## config.mk

```make
export PLATFORM = ihp-sg13g2
export DESIGN_NAME = axi_wr_arbiter
export DESIGN_NICKNAME = d
export VERILOG_FILES = /design/src/rtl/axi_wr_arbiter.sv
export SDC_FILE = /design/constraint.sdc
export NUM_CORES = 1
export LEC_CHECK = 0
export ABC_AREA = 1
export BUFFER_PORTS_ARGS = -buffer_cell sg13g2_buf_2
export CAP_MARGIN = 5
export CORE_AREA = 25 25 194 197
export CTS_BUF_LIST = sg13g2_buf_2
export DETAILED_ROUTE_END_ITERATION = 10
export DIE_AREA = 0 0 219 222
export PLACE_DENSITY = 0.68
export SLEW_MARGIN = 20
export SYNTH_ARGS = -nofsm -noshare
export SYNTH_HDL_FRONTEND = slang
export SYNTH_SLANG_ARGS = --single-unit
```

## constraint.sdc

```tcl
create_clock -name axi_aclk -period 1.35 [get_ports axi_aclk]
set_clock_uncertainty 0.1 [all_clocks]
set_input_delay 0.135 -clock axi_aclk [delete_from_list [all_inputs] [get_ports axi_aclk]]
set_output_delay 0.135 -clock axi_aclk [all_outputs]
set_load 0.1 [all_outputs]
```

## src/rtl/axi_wr_arbiter.sv

```systemverilog
// Round-robin arbiter sharing one downstream AXI write port (AW/W/B) among NREQ requesters.
// The grant is held for a whole transaction; WLAST downstream comes from the local beat counter.
module axi_wr_arbiter #(
  parameter int NREQ = 4,
  parameter int AW   = 32,
  parameter int DW   = 64
) (
  input  logic                   axi_aclk,
  input  logic                   rst,
  input  logic [NREQ*AW-1:0]     req_awaddr,
  input  logic [NREQ*8-1:0]      req_awlen,
  input  logic [NREQ*3-1:0]      req_awsize,
  input  logic [NREQ*2-1:0]      req_awburst,
  input  logic [NREQ-1:0]        req_awvalid,
  output logic [NREQ-1:0]        req_awready,
  input  logic [NREQ*DW-1:0]     req_wdata,
  input  logic [NREQ*DW/8-1:0]   req_wstrb,
  input  logic [NREQ-1:0]        req_wlast,
  input  logic [NREQ-1:0]        req_wvalid,
  output logic [NREQ-1:0]        req_wready,
  output logic [1:0]             req_bresp,
  output logic [NREQ-1:0]        req_bvalid,
  input  logic [NREQ-1:0]        req_bready,
  output logic [AW-1:0]          m_awaddr,
  output logic [7:0]             m_awlen,
  output logic [2:0]             m_awsize,
  output logic [1:0]             m_awburst,
  output logic                   m_awvalid,
  input  logic                   m_awready,
  output logic [DW-1:0]          m_wdata,
  output logic [DW/8-1:0]        m_wstrb,
  output logic                   m_wlast,
  output logic                   m_wvalid,
  input  logic                   m_wready,
  input  logic [1:0]             m_bresp,
  input  logic                   m_bvalid,
  output logic                   m_bready,
  output logic [NREQ-1:0]        grant,
  output logic                   busy,
  output logic                   wlast_err
);

  localparam int IW = (NREQ > 1) ? $clog2(NREQ) : 1;
  localparam int SW = DW / 8;

  typedef enum logic [1:0] {IDLE, ADDR, DATA, RESP} state_t;

  state_t          r_state;
  state_t          w_nextState;
  logic [NREQ-1:0] r_grant;
  logic [IW-1:0]   r_gIdx;
  logic [IW-1:0]   r_lastGrant;
  logic [7:0]      r_beatCnt;
  logic            r_wlastErr;

  logic            w_found;
  logic [IW-1:0]   w_pickIdx;
  logic [IW-1:0]   w_cand;
  logic            w_awHs;
  logic            w_wHs;
  logic            w_bHs;

  // Round-robin search starting just after the previously served requester.
  always_comb begin
    w_found   = 1'b0;
    w_pickIdx = '0;
    w_cand    = '0;
    for (int k = 1; k <= NREQ; k++) begin
      w_cand = IW'((int'(r_lastGrant) + k) % NREQ);
      if (!w_found && req_awvalid[w_cand]) begin
        w_found   = 1'b1;
        w_pickIdx = w_cand;
      end
    end
  end

  assign m_awaddr  = req_awaddr[r_gIdx*AW +: AW];
  assign m_awlen   = req_awlen[r_gIdx*8 +: 8];
  assign m_awsize  = req_awsize[r_gIdx*3 +: 3];
  assign m_awburst = req_awburst[r_gIdx*2 +: 2];
  assign m_wdata   = req_wdata[r_gIdx*DW +: DW];
  assign m_wstrb   = req_wstrb[r_gIdx*SW +: SW];
  assign m_wlast   = (r_state == DATA) && (r_beatCnt == 8'd0);
  assign req_bresp = m_bresp;
  assign grant     = r_grant;
  assign busy      = (r_state != IDLE);
  assign wlast_err = r_wlastErr;

  // Handshake signals are routed only through the current phase, so IDLE keeps them all low.
  always_comb begin
    m_awvalid   = 1'b0;
    m_wvalid    = 1'b0;
    m_bready    = 1'b0;
    req_awready = '0;
    req_wready  = '0;
    req_bvalid  = '0;
    case (r_state)
      ADDR: begin
        m_awvalid           = req_awvalid[r_gIdx];
        req_awready[r_gIdx] = m_awready;
      end
      DATA: begin
        m_wvalid           = req_wvalid[r_gIdx];
        req_wready[r_gIdx] = m_wready;
      end
      RESP: begin
        m_bready           = req_bready[r_gIdx];
        req_bvalid[r_gIdx] = m_bvalid;
      end
      default: ;
    endcase
  end

  assign w_awHs = m_awvalid && m_awready;
  assign w_wHs  = m_wvalid && m_wready;
  assign w_bHs  = m_bvalid && m_bready;

  always_comb begin
    w_nextState = r_state;
    case (r_state)
      IDLE: if (w_found) w_nextState = ADDR;
      ADDR: if (w_awHs) w_nextState = DATA;
      DATA: if (w_wHs && (r_beatCnt == 8'd0)) w_nextState = RESP;
      RESP: if (w_bHs) w_nextState = IDLE;
      default: w_nextState = IDLE;
    endcase
  end

  always_ff @(posedge axi_aclk or posedge rst) begin
    if (rst) r_state <= IDLE;
    else     r_state <= w_nextState;
  end

  // Grant bookkeeping and beat counting; the counter stops at zero instead of wrapping.
  always_ff @(posedge axi_aclk or posedge rst) begin
    if (rst) begin
      r_grant     <= '0;
      r_gIdx      <= '0;
      r_lastGrant <= IW'(NREQ - 1);
      r_beatCnt   <= 8'd0;
      r_wlastErr  <= 1'b0;
    end else begin
      r_wlastErr <= w_wHs && (req_wlast[r_gIdx] != m_wlast);
      case (r_state)
        IDLE: if (w_found) begin
          r_grant <= NREQ'(1) << w_pickIdx;
          r_gIdx  <= w_pickIdx;
        end
        ADDR: if (w_awHs) r_beatCnt <= m_awlen;
        DATA: if (w_wHs && (r_beatCnt != 8'd0)) r_beatCnt <= r_beatCnt - 8'd1;
        RESP: if (w_bHs) begin
          r_lastGrant <= r_gIdx;
          r_grant     <= '0;
        end
        default: ;
      endcase
    end
  end

endmodule
```

After elaboration in Yosys (flattened, before gate mapping)
Cells that the tools add are included.

Multiply operators: 1. Eq/ne operators: 9. Mux-type cells: 43. Bitwise operators: 3. Shift operators: 7. Add/sub/neg operators: 5. Div/mod/pow operators: 0. Order comparisons: 6. Reduce and logical (&&, ||, !) cells: 25.

Operators with widths (number): $shiftx 256x9->64 (1); $shiftx 128x8->32 (1); $shiftx 32x6->8 (2); $mux 4 (5); $bmux 1 s2 (8); $mux 1 (16); $mux 2 (8); $mux 8 (2); $pmux 8 s2 (1); $lt 2x3->1 const B (5); $and 4x4->4 (3); $shiftx 12x5->3 (1); $logic_and 1x1->1 (11); $logic_not 8->1 (1); $pmux 2 s4 (1); $pmux 4 s2 (1); $reduce_bool 8->1 (1); $shiftx 8x4->2 (1); $sub 8x1->8 const B (1); $ne 2x2->1 const B (3); $reduce_and 3->1 (2); $reduce_bool 2->1 (3); $add 2x1->2 const B (2); $add 2x2->2 const B (2); 12 further kinds (17).

Register bits after elaboration: 19. Memories: 0. RAM bits: 0. Bits in latches: 0. Bits in read-only memories: 0. Output and inout bits: 141. Input port bits: 491. Word-level logic and storage cells: 105.

Depth between registers and ports, before layout
Gate-level depths: netlist of the first run.

Depth after elaboration: 16. Mapped depth: 13. Mapped depth without buffers: 12.

Least setup slack after synthesis of the first run
No wires, ideal clock.

Kind: register to register. Start point: reg r_beatCnt[0]. End point: reg r_wlastErr (netlist: wlast_err). Clock period less this slack: 1874 ps. Path buffers: 0. Cell stages (with the launch flop): 8. Data required time: 1126 ps. Data arrival time: 1650 ps. Library setup time: 124 ps. Path slack: -524 ps. Cells stage by stage: dfrbpq_1 nor2_2 nand3_1 nor3_2 nand3_1 nor2_1 xnor2_1 nor2_1.

Longest elaborated chain between the ends: 4.

RTL lines: start: declaration (line 53) `logic [7:0] r_beatCnt;`; start signal: assignment (line 149) `ADDR: if (w_awHs) r_beatCnt <= m_awlen;`; start signal: assignment (line 150) `DATA: if (w_wHs && (r_beatCnt != 8'd0)) r_beatCnt <= r_beatCnt - 8'd1;`; $logic_not 8->1 (line 83) `assign m_wlast = (r_state == DATA) && (r_beatCnt == 8'd0);`; $logic_and 1x1->1 (line 83); via m_wlast (line 32) `output logic m_wlast,`; $ne 1x1->1 (line 143) `r_wlastErr <= w_wHs && (req_wlast[r_gIdx] != m_wlast);`; $logic_and 1x1->1 (line 143); end signal: assignment (line 143); end: declaration (line 54) `logic r_wlastErr;`.

The timed path passes the listed nets, and every way through them passes these cells. A chain may end at the register's enable or synchronous reset.

Worst setup path after layout of the first run
Start point: reg r_gIdx[0]. End point: out m_wdata[6].

Longest elaborated chain between the ends: 1.

RTL lines: start: declaration (line 51) `logic [IW-1:0] r_gIdx;`; start signal: assignment (line 147) `r_gIdx <= w_pickIdx;`; $shiftx 256x9->64 (line 81) `assign m_wdata = req_wdata[r_gIdx*DW +: DW];`; end: declaration (line 30) `output logic [DW-1:0] m_wdata,`.

No other way between the ends.

==> metrics, run 1 <==
outcome=finished, violations left; failing checks=negative setup slack; Fin. Hold Viols=0; synth warn=1; H-tree depth=2; Combinational Power Share=0.952; Well Taps=0; max-fanout violation count=0; Yosys Chip Area=6663 um2; pre-CTS setup slack=-0.06437 ns; Yosys reg bits=19; antenna violations before repair=0; Max transition margin=0.8984; Final HPWL DP=51.30 mm; leakage power total=856.8 nW; Clk pwr share=0.006; Synth Cell Area=6672 um2; largest net degree at the start of global routing=9; commonest cells in the synthesized netlist=234 x a22oi_1, 197 x nand2_1, 43 x nor2_1; CTS tree=built; num ports=632; fraction of layout cells with a size suffix above 1=0.6612; ant diodes=0; net count after synthesis=1142; Mapped Cells=651; min-delay worst type=in -> reg; max cap viols=0; CTS Buf Count=5; fin crit share=1.072; Die Height=222 um; WL final=62.30 mm; Cell Rows=45; Period minus WS final=1.447 ns; drt pass-1 iters=5; required time of the worst setup path=1.12 ns; area grow syn2layout=213.3%; crit path DAT=1.21 ns; Avg Cell Area, Syn=10.25 um2; core area=28660 um2; full die area=48620 um2; Pint=0.01565 W; most common cell in the synthesized netlist=a22oi_1; first-pass GRT wire length=76.25 mm; wire length on Metal3=27.93 mm; number of distinct library cells after synthesis=25; Synth top area share=0.3810; Initial Util=0.2328; Placer Congestion=0.7012; Post-route DRC=0; fin. max-slew vios=0; # setup viols final=127; Metal4 WL=5.016 mm; WL/cell=44.25 um; Clock Sinks=19; vias=9101; post-route ant nets=0; WS Path Type=reg -> out; gr ovfl total=0; sw power=0.01573 W; Final TNS setup=-5.551 ns; final worst slack=-0.09749 ns; post-synth top area cell=a22oi_1; insertion delay to the later sink of the worst-skew pair=0.19 ns; Seq/Total Area, Yosys=0.1397; most common flop cell mapped by yosys=dfrbpq_1; # port buffers=627; dominant cells by area after synthesis=a22oi_1 38%, nand2_1 21%, dfrbpq_1 14%; Slew @ Worst Pin=0.2546 ns; clock tree buffer depth=2; startpoint types=register; Final #Nets=1900; Clock Pin Slew Worst Setup and Hold Paths=0.06 ns; # hold bufs at CTS=0; RSZ-0062 raised after global routing=yes; Metal2 Wirelength=29.10 mm; gr usage total=0.1491; Die Span X=219 um; sw frac=0.5011; Peak Freq=690.9 MHz; Max FO, Critical Path=8; sequential share of power=0.042; root buffer cell=buf_2; number of global-route vias before repair=8348; Power Dens Cells=1501 nW/um2; Worst Setup End Kind=output port; vias per cell=6.464; VDD IR-drop max=0.03758 V; DRT iter0 DRCs=990
==> layout by cell type (no fill, tap or decap), types with 19 or more instances in the layout <==
cell type / n
buf_2: 514
a22oi_1: 234
buf_16: 167
nand2_2: 138
nand2_1: 72
buf_1: 63
buf_8: 51
nor2_1: 33
buf_4: 20
inv_1: 19
==> path summary, 6_finish.rpt <==
kind | depth (start not counted) | from | endpoint | slack (ns)
setup reg to reg | 14 | r_gIdx[0]$_DFFE_PP0P_ | grant[1]$_DFFE_PP0P_ | -0.09
min in group asynchronous | 2 | rst | r_beatCnt[6]$_DFFE_PP0P_ | 0.26
hold / removal | 4 | m_wready | wlast_err$_DFF_PP0_ | 0.10
max in group asynchronous | 3 | rst | grant[0]$_DFFE_PP0P_ | 0.66
hold reg to reg | 2 | grant[2]$_DFFE_PP0P_ | grant[2]$_DFFE_PP0P_ | 0.21
setup / recovery | 9 | r_gIdx[0]$_DFFE_PP0P_ | m_wdata[6] | -0.1
==> cell type report <==
type,count,area [um2]
Clock buffer,5,45.36
Clock inverter,1,5.443
Fill cell,1142,7758
Inverter,23,156.0
Multi-Input combinational cell,550,5603
Sequential cell,19,947.1
Timing Repair Buffer,810,14140
==> worst max-delay path: stages, from the launching register on <==
cell and delay (ns):
dfrbpq_2 0.26, inv_8 0.04, nand2_2 0.05, inv_4 0.06, buf_16 0.09, buf_16 0.08, buf_1 0.07, a22oi_1 0.14
nand2_2 0.11, buf_16 0.11
==> what timing repair did <==
item / in CTS / in global routing
resized for setup: 135 / 113
setup buffers: 33 / 29
endpoints found under the setup margin: 141 / 150
pin swaps: 93 / 95
==> layer usage <==
metal / track usage / vias to the layer above / part of all wire
Metal5: 0.002001 / - / 0.0040
Metal4: 0.01551 / 32 / 0.081
Metal3: 0.2486 / 718 / 0.45
Metal2: 0.3420 / 4426 / 0.47
Metal1: - / 3925 / -
==> state kept, by name, summed over array words and instances (netlist names) <==
register,cells
r_beatCnt,8
grant,4
r_gIdx,2
r_lastGrant,2
r_state,2
wlast_err,1
==> through the flow <==
step	cells	hold slack, ns	area (um2)	power (W)	utilization
3_3_place_gp	1342	0.1706	17980	0.02678	0.6275
5_1_grt	1408	0.1070	20900	0.03217	0.7293
3_5_place_dp	1342	0.1706	17980	0.02698	0.6275
6_report	1408	0.1018	20900	0.03138	0.7293
4_1_cts	1380	0.08012	19460	0.02911	0.6789
2_1_floorplan	651	0.1744	7149	0.01394	-
==> power groups by stage <==
stage                     Clock [W]  Sequential (W)  Combinational, W
final                      0.000200         0.00131            0.0299
after detailed placement          0         0.00131            0.0257
after floorplan                   0         0.00135            0.0126
after global routing       0.000220         0.00133            0.0306
after global placement            0         0.00130            0.0255
after CTS                  0.000199         0.00129            0.0276
==> logic make-up (layout without fill, tap and decap cells) <==
logic type	after synthesis	after routing	synth area share
AO/OA/AOI/OAI	259	259	0.4159
XOR/XNOR	6	6	0.01307
buffers and inverters	82	839	0.1008
flip-flops	19	19	0.1397
AND/OR/NAND/NOR	285	285	0.3306
Note: power is estimated with default switching activity, not from simulation.
==> run 2: changes to the inputs <==
Settings changed: CELL_PAD_IN_SITES_DETAIL_PLACEMENT set to 1, CELL_PAD_IN_SITES_GLOBAL_PLACEMENT set to 1, CORE_AREA 25 25 194 197 to not set, CORE_MARGIN set to 25, CORE_UTILIZATION set to 20, DIE_AREA 0 0 219 222 to not set, PLACE_DENSITY 0.68 to 0.91.
==> run 2 against run 1 <==
The flow still finishes with violations (negative setup slack). Setup slack lost 0.10 ns. Combinational power increased by 6%. Sequential cell count did not move. Fmax fell by 6.8%. Non-clock buffer count increased by 29. Clock-buffer cell count did not move. First-iteration DRC count rose by 15%. Core utilization decreased by 5.2 points. Cell area increased by 4.7%. Global-route usage rose by 1.5 points. Die area rose by 11%.
==> metrics, run 2 (synthesized netlist as in run 1, its figures left out) <==
Die Height=232.6 um; area of placed instances=18170 um2; failing checks=negative setup slack; Max transition margin=0.9062; Top reg by flops=r_beatCnt; Fin. Hold Viols=0; pre-CTS setup slack=-0.1408 ns; crit-path max cell delay=0.26 ns; post-route ant nets=0; placed insts=1359; Max FO, Critical Path=4; DRT iter0 DRCs=1143; VDD IR-drop max=0.02621 V; # port buffers=627; Worst Setup End Kind=register; commonest non-fill, non-tap cells in the layout=514 x buf_2, 234 x a22oi_1, 176 x buf_16; R2R Path End=r_state[0]$_DFFE_PP0P_; fin crit share=1.150; worst-case reg-to-reg path depth=13; Clock Sinks=19; Placer Congestion=0.7034; leakage power total=859.0 nW; outcome=finished, violations left; Hold EP=req_bresp[0]; H-tree depth=2; CP max stage cell=dfrbpq_2; RSZ-0062 raised after global routing=yes; Post-route DRC=0; largest net degree at the start of global routing=9; # hold bufs at CTS=0; Layout Cells excl Fill=1437; final core area utilization=0.6772; register-to-register setup slack=-0.20 ns; Period minus WS final=1.552 ns; WL final=78.62 mm; CP top delay family=simple AND/OR/NAND/NOR gates; worst-path cell chain=inv_8, nor2_2, buf_8, buf_2, a21oi_2, nand2_1, nand2_1, nand2_1, nand2_2, buf_4, nor2_2, nor2_2, a21oi_2; crit path DAT=1.54 ns; Die Span X=232.6 um; gr ovfl total=0; worst r2r src=r_gIdx[0]$_DFFE_PP0P_; gr usage total=0.1641; number of global-route vias before repair=8957; max FFs per register=8; Final #Nets=1929; area grow syn2layout=228.1%; max cap viols=0; HP Start=m_bresp[0]; root buffer cell=buf_2; vias per cell=6.911; fin. max-slew vios=0; hold-critical path depth=0; startpoint types=register; Final HPWL DP=60.43 mm; ant diodes=0; clock tree buffer depth=2; Critical Path Stages=13; min-delay worst type=in -> out; num ports=632; WS Path Type=reg -> reg; antenna violations before repair=0; # setup viols final=139; CTS Buf Count=5; Slew @ Worst Pin=0.2353 ns; Peak Freq=644.2 MHz; first-pass GRT wire length=92.68 mm; WL/cell=54.71 um; Clock Pin Slew Worst Setup and Hold Paths=0.07 ns; final worst slack=-0.2023 ns; post-layout instance area=21890 um2; vias=9931; Buf/Inv on CP=4; Power, Total=0.03339 W; CTS tree=built; Cell Rows=47; Well Taps=0; full die area=54120 um2; Initial Util=0.2064; insertion delay to the later sink of the worst-skew pair=0.22 ns; fraction of layout cells with a size suffix above 1=0.6834; core area=32320 um2; drt pass-1 iters=5; commonest non-fill, non-tap cell in the layout=buf_2; max-fanout violation count=0; required time of the worst setup path=1.34 ns; Power Dens Cells=1526 nW/um2
## run 2: where the power goes
group          switching [W]  total [W]  internal [W]
logic                 0.0165     0.0318        0.0153
registers           0.000185    0.00132       0.00113
clock network       0.000155   0.000232     0.0000766
total                 0.0169     0.0334        0.0165
## run 2: through the flow
step / hold slack (ns) / TNS, ns
floorplan: 0.1744 / -0.8294
global placement: 0.1704 / -0.09423
detailed placement: 0.1704 / -2.559
CTS: 0.1270 / -10.55
global route: 0.1446 / -25.69
finish: 0.1701 / -14.36
## run 2: worst register-to-register path, stage delays in order (launching register included)
cell and delay (ns):
dfrbpq_2 0.26, inv_8 0.04, nor2_2 0.12, buf_8 0.12, buf_2 0.10, a21oi_2 0.09, nand2_1 0.07, nand2_1 0.06
nand2_1 0.05, nand2_2 0.08, buf_4 0.10, nor2_2 0.12, nor2_2 0.06, a21oi_2 0.07
## run 2: area by class of cell
type                    count  area [um2]
clock buffers               5       45.36
flip-flops and latches     19       945.3
repair buffers            839       15020
fillers                  2024       10430
multi-input cells         550        5701
clock inverters             1       5.443
inverters                  23       172.4
## run 2: worst max path at each step
stage | to | startpoint | slack [ns]
final | r_state[0]$_DFFE_PP0P_ | r_gIdx[0]$_DFFE_PP0P_ | -0.20
after global routing | r_state[1]$_DFFE_PP0P_ | r_gIdx[0]$_DFFE_PP0P_ | -0.27
after global placement | m_wdata[53] | r_gIdx[0]$_DFFE_PP0P_ | -0.06
after detailed placement | grant[1]$_DFFE_PP0P_ | r_lastGrant[0]$_DFFE_PP1P_ | -0.14
after floorplan | r_beatCnt[2]$_DFFE_PP0P_ | r_gIdx[0]$_DFFE_PP0P_ | -0.30
after CTS | m_wdata[0] | r_gIdx[0]$_DFFE_PP0P_ | -0.15
## run 2: per-layer routing
| layer | track usage | up-vias | part of all wire | wire [um] |
|---|---|---|---|---|
| Metal1 | - | 3991 | - | - |
| Metal3 | 0.2355 | 814 | 0.39 | 30850 |
| Metal5 | 0 | - | 0.0019 | 147 |
| Metal4 | 0.03144 | 20 | 0.11 | 8589 |
| Metal2 | 0.4117 | 5106 | 0.50 | 39030 |
## run 2: timing repair
action                     in CTS  in global routing
resized for setup             183                167
setup endpoints to repair     147                149
pin swaps                     105                149
setup buffers                  39                 44
